--- src/rtl/udlx_trace_buffer.sv ---
// Trace-capture unit: records one bus transaction per cycle from NUM_CH channels into a circular buffer.
// Optional timestamp field enabled by defining UDLX_TRACE_TIMESTAMP_EN.
module udlx_trace_buffer #(
  parameter int DATA_WIDTH = 32,
  parameter int ADDR_WIDTH = 20,
  parameter int NUM_CH     = 4,
  parameter int DEPTH      = 64,
  parameter int POST_TRIG  = 32,
  parameter int TS_WIDTH   = 16,
  localparam int CH_W      = (NUM_CH > 1) ? $clog2(NUM_CH) : 1,
  localparam int PTR_W     = $clog2(DEPTH),
`ifdef UDLX_TRACE_TIMESTAMP_EN
  localparam int TS_BITS   = TS_WIDTH,
`else
  // No ts field; TS_WIDTH stays in the parameter list so both builds share one interface.
  localparam int TS_BITS   = 0 * TS_WIDTH,
`endif
  localparam int ENTRY_W   = TS_BITS + CH_W + 1 + ADDR_WIDTH + DATA_WIDTH
) (
  input  logic                         clk,
  input  logic                         rst_n,
  input  logic [NUM_CH-1:0]            ch_valid,
  input  logic [NUM_CH-1:0]            ch_is_wr,
  input  logic [NUM_CH*ADDR_WIDTH-1:0] ch_addr,
  input  logic [NUM_CH*DATA_WIDTH-1:0] ch_data,
  input  logic                         arm,
  input  logic                         mode,
  input  logic                         trig,
  input  logic                         rd_en,
  output logic                         rd_valid,
  output logic [ENTRY_W-1:0]           rd_entry,
  output logic [1:0]                   state,
  output logic [PTR_W:0]               count,
  output logic                         overflow,
  output logic [15:0]                  drop_cnt
);

  localparam int CNT_W = $clog2(NUM_CH + 1);

  typedef enum logic [1:0] {
    S_IDLE    = 2'b00,
    S_CAPTURE = 2'b01,
    S_POST    = 2'b10,
    S_DONE    = 2'b11
  } state_t;

  state_t                  r_state, w_state_nxt;
  logic                    r_mode;
  logic [PTR_W-1:0]        r_wr_ptr, r_rd_ptr, r_post_cnt;
  logic [PTR_W:0]          r_count;
  logic                    r_overflow;
  logic [15:0]             r_drop_cnt;
  logic                    r_rd_vld_p1;
  logic [ENTRY_W-1:0]      r_rd_entry_p1;
  logic [ENTRY_W-1:0]      r_mem [DEPTH];

  logic                    w_any;
  logic [CH_W-1:0]         w_win;
  logic                    w_win_wr;
  logic [ADDR_WIDTH-1:0]   w_win_addr;
  logic [DATA_WIDTH-1:0]   w_win_data;
  logic [CNT_W-1:0]        w_nvalid;
  logic                    w_cap, w_full, w_rd, w_trig;
  logic [ENTRY_W-1:0]      w_entry;

  function automatic logic [15:0] sat_add16(input logic [15:0] a, input logic [CNT_W-1:0] b);
    logic [16:0] s;
    s = {1'b0, a} + 17'(b);
    return s[16] ? 16'hFFFF : s[15:0];
  endfunction

  // Priority pick: scanning downward leaves the lowest-index valid channel as winner.
  always_comb begin
    w_any      = 1'b0;
    w_win      = '0;
    w_win_wr   = 1'b0;
    w_win_addr = '0;
    w_win_data = '0;
    w_nvalid   = '0;
    for (int i = NUM_CH - 1; i >= 0; i--) begin
      if (ch_valid[i]) begin
        w_any      = 1'b1;
        w_win      = CH_W'(i);
        w_win_wr   = ch_is_wr[i];
        w_win_addr = ch_addr[i*ADDR_WIDTH +: ADDR_WIDTH];
        w_win_data = ch_data[i*DATA_WIDTH +: DATA_WIDTH];
        w_nvalid   = w_nvalid + CNT_W'(1);
      end
    end
  end

  assign w_cap  = !arm && w_any && (r_state == S_CAPTURE || r_state == S_POST);
  assign w_full = (r_count == (PTR_W+1)'(DEPTH));
  assign w_rd   = !arm && rd_en && (r_state == S_DONE) && (r_count != '0);
  assign w_trig = !arm && trig && r_mode && (r_state == S_CAPTURE);

`ifdef UDLX_TRACE_TIMESTAMP_EN
  logic [TS_WIDTH-1:0] r_ts;

  always_ff @(posedge clk or negedge rst_n) begin
    if (!rst_n)   r_ts <= '0;
    else if (arm) r_ts <= '0;
    else          r_ts <= r_ts + TS_WIDTH'(1);
  end

  assign w_entry = {r_ts, w_win, w_win_wr, w_win_addr, w_win_data};
`else
  assign w_entry = {w_win, w_win_wr, w_win_addr, w_win_data};
`endif

  always_ff @(posedge clk or negedge rst_n) begin
    if (!rst_n) r_state <= S_IDLE;
    else        r_state <= w_state_nxt;
  end

  always_comb begin
    w_state_nxt = r_state;
    if (arm) begin
      w_state_nxt = S_CAPTURE;
    end else begin
      case (r_state)
        S_CAPTURE: begin
          if (w_cap && !r_mode && r_count == (PTR_W+1)'(DEPTH - 1)) w_state_nxt = S_DONE;
          else if (w_trig)                                          w_state_nxt = S_POST;
        end
        S_POST:    if (w_cap && r_post_cnt == PTR_W'(1)) w_state_nxt = S_DONE;
        default:   w_state_nxt = r_state;
      endcase
    end
  end

  // Capture stage: buffer RAM has no reset so its contents survive rst_n.
  always_ff @(posedge clk) begin
    if (w_cap) r_mem[r_wr_ptr] <= w_entry;
  end

  always_ff @(posedge clk or negedge rst_n) begin
    if (!rst_n) begin
      r_mode        <= 1'b0;
      r_wr_ptr      <= '0;
      r_rd_ptr      <= '0;
      r_post_cnt    <= '0;
      r_count       <= '0;
      r_overflow    <= 1'b0;
      r_drop_cnt    <= '0;
      r_rd_vld_p1   <= 1'b0;
      r_rd_entry_p1 <= '0;
    end else if (arm) begin
      r_mode      <= mode;
      r_wr_ptr    <= '0;
      r_rd_ptr    <= '0;
      r_post_cnt  <= '0;
      r_count     <= '0;
      r_overflow  <= 1'b0;
      r_drop_cnt  <= '0;
      r_rd_vld_p1 <= 1'b0;
    end else begin
      r_rd_vld_p1 <= w_rd;
      if (w_rd) begin
        r_rd_entry_p1 <= r_mem[r_rd_ptr];
        r_rd_ptr      <= r_rd_ptr + PTR_W'(1);
        r_count       <= r_count - (PTR_W+1)'(1);
      end
      if (w_cap) begin
        r_wr_ptr   <= r_wr_ptr + PTR_W'(1);
        r_drop_cnt <= sat_add16(r_drop_cnt, w_nvalid - CNT_W'(1));
        // A full buffer only occurs in trigger mode: overwrite the oldest entry.
        if (w_full) begin
          r_rd_ptr   <= r_rd_ptr + PTR_W'(1);
          r_overflow <= 1'b1;
        end else begin
          r_count    <= r_count + (PTR_W+1)'(1);
        end
        if (r_state == S_POST) r_post_cnt <= r_post_cnt - PTR_W'(1);
      end
      if (w_trig) r_post_cnt <= PTR_W'(POST_TRIG);
    end
  end

  assign rd_valid = r_rd_vld_p1;
  assign rd_entry = r_rd_entry_p1;
  assign state    = r_state;
  assign count    = r_count;
  assign overflow = r_overflow;
  assign drop_cnt = r_drop_cnt;

endmodule
--- config.mk ---
export PLATFORM = ihp-sg13g2
export DESIGN_NAME = udlx_trace_buffer
export DESIGN_NICKNAME = d
export VERILOG_FILES = /design/src/rtl/udlx_trace_buffer.sv
export SDC_FILE = /design/constraint.sdc
export NUM_CORES = 2
export LEC_CHECK = 0
export ABC_AREA = 0
export BUFFER_PORTS_ARGS = -buffer_cell sg13g2_buf_2
export CAP_MARGIN = 20
export CORE_MARGIN = 24
export CORE_UTILIZATION = 45
export CTS_BUF_LIST = sg13g2_buf_4 sg13g2_buf_8 sg13g2_buf_16
export DETAILED_ROUTE_END_ITERATION = 16
export GPL_TIMING_DRIVEN = 1
export PLACE_DENSITY_LB_ADDON = 0.2
export SLEW_MARGIN = 0
export SYNTH_ARGS = -nofsm -noshare
export SYNTH_HDL_FRONTEND = slang
export SYNTH_SLANG_ARGS = --single-unit
--- constraint.sdc ---
create_clock -name clk -period 1.7 [get_ports clk]
set_input_delay 0.085 -clock clk [delete_from_list [all_inputs] [get_ports clk]]
set_output_delay 0.085 -clock clk [all_outputs]
set_load 0.03 [all_outputs]
# After elaboration in Yosys (flattened, before gate mapping)
# Memory sizes are Yosys's and may differ from the RTL's. A register that Yosys moved wholly into a read port is not among the register bits.
# Index checks and enable logic that the tools add are counted.
# W data, S select, Z words.
[totals]
n_memories = 1
mem_bits_rw = 3520
word_cells = 106
regBits = 46
output_inout_bits = 82
input_bits = 222
[op_classes]
n_eq_ne = 8
mux = 52
bitwise_logic = 1
reduce_logical = 25
n_addsub = 10
[memory_table]
columns = ["name", "words", "width", "rd", "rd_clocked_by_memory_dff", "wr", "line", "rtl"]
rows = [
  ["r_mem", 64, 55, 1, 1, 1, "55", "logic [ENTRY_W-1:0] r_mem [DEPTH];"],
]
[op_table]
columns = ["cell", "n"]
rows = [
  ["$mux W32", 4],
  ["$mux W20", 4],
  ["$mux W6", 10],
  ["$mux W16", 3],
  ["$mux W7", 4],
  ["$add A16 B3 Y17", 1],
  ["$mux W2", 8],
  ["$mux W1", 15],
  ["$add A6 B1 Y6 const B", 2],
  ["$logic_and A1 B1 Y1", 11],
  ["$add A3 B1 Y3 const B", 3],
  ["$mux W3", 3],
  ["$reduce_bool A3 Y1", 3],
  ["$add A7 B1 Y7 const B", 1],
  ["$eq A7 B6 Y1 const B", 1],
  ["$eq A7 B7 Y1 const B", 1],
  ["$reduce_bool A7 Y1", 1],
  ["$sub A7 B1 Y7 const B", 1],
  ["$eq A6 B1 Y1 const B", 1],
  ["$reduce_and A2 Y1", 3],
  ["$sub A6 B1 Y6 const B", 1],
  ["$eq A2 B2 Y1 const B", 2],
  ["$ne A4 B3 Y1 const B", 1],
  ["$pmux W2 S2", 1],
  ["other kinds (8)", 11],
]

# Depth between registers and ports, before layout
[depth]
ltp_word = 12
depth_mapped = 14
depth_no_buf = 9

# Worst setup path before layout
# Ideal clock, no wire load.
[synth_path]
path_type = "register -> register"
from = "reg r_state[1] (netlist: state[1])"
to = "mem r_mem[40][53] (netlist bit)"
path_buffers = 7
path_stages_with_launch = 14
setup_time_ns = 0.128
period_less_slack_ns = 1.541
t_arrival_ns = 1.413
setup_slack_ns = 0.159
required_time_ns = 1.572
path_cell_list = "dfrbpq_1 -> buf_8 -> xnor2_1 -> nor2_2 -> buf_8 -> nand3_1 -> buf_8 -> nor2_2 -> buf_8 -> nand2_1 -> buf_8 -> buf_16 -> buf_8 -> o21ai_1"
[synth_between]
elab_chain_len = 5
elab_cells_between_ends = 6
cone_classes = "eq/ne (2); mux (2); reduce/logical (2)"
[synth_lines]
columns = ["item", "line", "rtl"]
rows = [
  ["from (decl)", "47", "state_t r_state, w_state_nxt;"],
  ["from (signal assigned)", "113", "else r_state <= w_state_nxt;"],
  ["$eq A2 B1 Y1 or $eq A2 B2 Y1 (tied branches)", "92", "assign w_cap = !arm && w_any && (r_state == S_CAPTURE || r_state == S_POST);"],
  ["$logic_or A1 B1 Y1 *", "92", ""],
  ["$logic_and A1 B1 Y1 *", "92", ""],
  ["$mux W1 *", "134", "if (w_cap) r_mem[r_wr_ptr] <= w_entry;"],
  ["$mux W1 (implied by the code) *", "134", ""],
  ["to (decl)", "55", ""],
]
# Mark *: on every way between the ends. The rest lies on a longest branch, timed or not.

# Worst setup path after layout
[layout_path]
from = "in ch_valid[0]"
to = "mem r_mem[30][40] (netlist bit)"
[layout_between]
elab_chain_len = 5
elab_cells_between_ends = 6
cone_classes = "mux (4); reduce/logical (2)"
[layout_lines]
columns = ["item", "line", "rtl"]
rows = [
  ["from (decl)", "22", "input logic [NUM_CH-1:0] ch_valid,"],
  ["$mux W1", "81", "if (ch_valid[i]) begin"],
  ["$logic_and A1 B1 Y1 (2 in series)", "92", ""],
  ["$mux W1", "134", ""],
  ["$mux W1 (implied by the code)", "134", ""],
]
# Parallel ways exist; a longest one is shown, timed or not.

==> impl_metrics.yaml <==
pwr:
  p_total_w: 0.244
  ir_drop_mv: 24.2
  power_density_mw_per_mm2: 589
  p_leak_nw: 21100
worst_setup_path:
  crit_path_start_kind: "input port"
  crit_buf_inv: 11
  r2r_cells: 17
  path_class: "input port to flip-flop"
  r2r_setup_slack_ns: -0.31
  crit_arrival_ns: 2.49
  critPathMostFrequentCell: "buf_2"
  path_max_fanout: 8
  cp-end-kind: "flip-flop"
  r2r_end: "r_mem[46][17]"
  crit_chain: "buf_2 > buf_1 > buf_2 > buf_8 > buf_2 > buf_2 > nand2b_1 > o21ai_1 > dlygate4sd3_1 > a21o_1 > buf_8 > dlygate4sd3_1 > buf_1 > buf_8 > o21ai_1"
  required_ns: 2.14
  cp_slowest_stage_delay_ns: 0.54
  crit_family: "buffers and inverters"
  reg2reg_from: "state[0]"
  critPathSlowestCell: "dlygate4sd3_1"
flow_run:
  cap_viol_max_count: 0
floorplan:
  io_pins: 304
  tapCellCount: 0
  die-area_mm2: 0.780
  initial_utilization_pct: 45.2
  fp.dieH_um: 883
  row_count: 220
  core_area_mm2: 0.694
  die_w_um: 883
timing:
  clock_skew_ns: 0.0306
  rsz0062_at_grt: "yes"
  period_share_pct: 120
  period_needed_ns: 2.05
  worst_slack_ns: -0.345
  drv_fanout: 6
  setup_viol: 3505
  slew_headroom_pct: 79.7
  hold_viol_final: 0
  tightest_slew_ns: 0.508
  fmax_ghz: 0.489
  slew_viol_final: 0
synth:
  synth_mux_area_share_pct: 9.68
  synth.distinct_cells: 39
  synthXorXnorAreaFrac_pct: 0.111
  ys_warn_count: 1
  synth.avg_cell_area_um2: 20.5
  syn_area_mm2: 0.314
  ys_ff_latch: 3621
  netlist_instances: 15300
  synth_comb_area_leader: "compound AO/OA/AOI/OAI gates"
  synth_simple_gate_area_share_pct: 10.7
  synth-seq-area-share_pct: 56.5
  synth_compound_area_share_pct: 13.7
  ys.flop_type: "dfrbpq_1"
grt:
  first_global_vias: 130000
  grt_max_degree: 17
  globalRouteTotalUtil_pct: 12.3
  antenna_found_initial: 28
  overflow: 0
  grt_pass1_wl_um: 1090000
clocking:
  tritoncts: "done"
  clock-sinks: 3621
  clk_pin_slew_ns: 0.02
  clockRootBuffer: "buf_16"
  numCtsBuffers: 650
  cts_htree_levels: 7
  cts.path.max_buffers: 5
  clk_latency_ns: 0.59
detailed_routing:
  drt-initial-drc-count: 8086
  drcViolationCount: 0
  final_antenna_net_count: 0
  vias: 132000
  vias_per_cell: 6.00
  totalWireLength_um: 774000
  wl_per_cell_um: 35.2
  drt-pass1-iter-count: 5
layout:
  final_area_mm2: 0.414
  nets: 22100
  stdcell_count: 22000
  syn2layout_area_growth_pct: 31.8
  nFillCells: 33800
  drive_gt1_share_pct: 18.2
place:
  place.port_buffers: 303
  place_ws_ns: -0.545
  dp_hpwl_um: 598000
  place_congestion: 0.484
  dp.cells: 20800
  placed_area_mm2: 0.367
outcome:
  violations: "fanout limit, setup timing"
  outcome: "finished, violations left"
hold_path:
  hold_start: "ch_data[112]"
  min_path_type: "input port to flip-flop"
  hold_end: "r_mem[56][16]"
  holdPathStages: 6
-- final cells by class --
type,count,area [µm²],share of cell area [%]
Sequential cell,3621,177000,42.9
Inverter,64,370,0.0895
Tie cell,3520,25500,6.18
Multi-Input combinational cell,9854,108000,26.1
Antenna cell,18,98.0,0.0237
Clock buffer,710,32200,7.78
Timing Repair Buffer,4199,70000,16.9
-- sequential cells by signal, summed over array words and instances, names as in the netlist --
register,flops
drop_cnt,16
r_rd_ptr,6
r_mem,3520
overflow,1
r_wr_ptr,6
r_post_cnt,6
rd_valid,1
r_mode,1
rd_entry,55
state,2
count,7
-- logic make-up (layout without fill, tap and decap cells) --
group | after synthesis | in the layout
compound gates | 4556 | 4556
simple gates | 4398 | 4398
flops | 3621 | 3621
buf+inv | 1845 | 4973
mux | 876 | 876
xor+xnor | 24 | 24
other cells | 1 | 3538
-- cell usage in the layout, fill, tap and decap left out, types with 140 or more instances in the layout --
master         netlist  layout
nand3_1            140     140
dfrbpq_1          3621    3616
mux4_1             726     726
buf_2              360     974
buf_8              474     901
o21ai_1           3849    3849
nand2b_1           247     247
buf_16             100    1133
a21oi_1            157     157
a22oi_1            313     313
dlygate4sd3_1        0     188
buf_1              383     998
buf_4              464     713
tiehi                1    3520
mux2_1             150     150
a221oi_1           162     162
nand2_1           3564    3453
nand2_2            114     225
-- synthesized netlist by cell type (all sizes together) (18+ instances only) --
cell type | n | area [µm²]
o21ai | 3849 | 34900
a22oi | 313 | 3400
nor2 | 117 | 875
mux2 | 150 | 2720
nand2 | 3678 | 27100
nor3 | 22 | 243
a21oi | 157 | 1420
buf | 1781 | 28500
dfrbpq | 3621 | 177000
a21o | 75 | 953
and2 | 34 | 310
nor2b | 69 | 626
nand4 | 49 | 533
a221oi | 162 | 2350
nand2b | 248 | 2260
inv | 64 | 356
xnor2 | 18 | 261
mux4 | 726 | 27700
nand3 | 140 | 1270
-- metrics by stage --
stage          hold WS [ns]  setup TNS, ns  utilization, %
2_1_floorplan         0.182              0               -
3_3_place_gp          0.268        -689.49            52.9
3_5_place_dp          0.273        -739.89            52.9
4_1_cts            0.000194        -480.13            58.7
5_1_grt              0.0132       -1080.01            59.6
6_report              0.122        -452.76            59.6
-- power by group --
part / total (W) / internal [W] / switching (W)
clock network: 0.0893 / 0.0607 / 0.0286
logic: 0.0316 / 0.0186 / 0.0131
registers: 0.123 / 0.121 / 0.00187
-- repair_timing --
item                        CTS  global route
setup endpoints to repair  3521          3594
pin swaps                    51            71
hold buffers                183             9
resized for setup           399           447
setup buffers               117           129
hold endpoints to repair   1794            44
-- worst max-delay path by stage --
stage,to,start,slack [ns],cells after the start
detailed placement,r_mem[32][20],state[1],-0.54,13
global placement,r_mem[15][15],ch_valid[0],-0.54,13
CTS,r_mem[46][38],state[0],-0.28,14
finish,r_mem[30][40],ch_valid[0],-0.35,15
global route,r_mem[25][6],state[1],-0.49,14
floorplan,r_mem[40][53],state[1],0.16,13
-- layer usage --
| layer | track usage (%) | vias up | wire length, µm |
|---|---|---|---|
| Metal4 | 0.350 | 43 | 33700 |
| Metal5 | 0.0330 | - | 506 |
| Metal2 | 29.2 | 61900 | 393000 |
| Metal3 | 20.5 | 3146 | 348000 |
| Metal1 | - | 66900 | - |
-- worst min-delay path: stages --
cell and delay (ns):
buf_2 0.06, a22oi_1 0.06, a21o_1 0.16, buf_16 0.11
buf_16 0.09, o21ai_1 0.06
(Power assumes the default switching activity.)
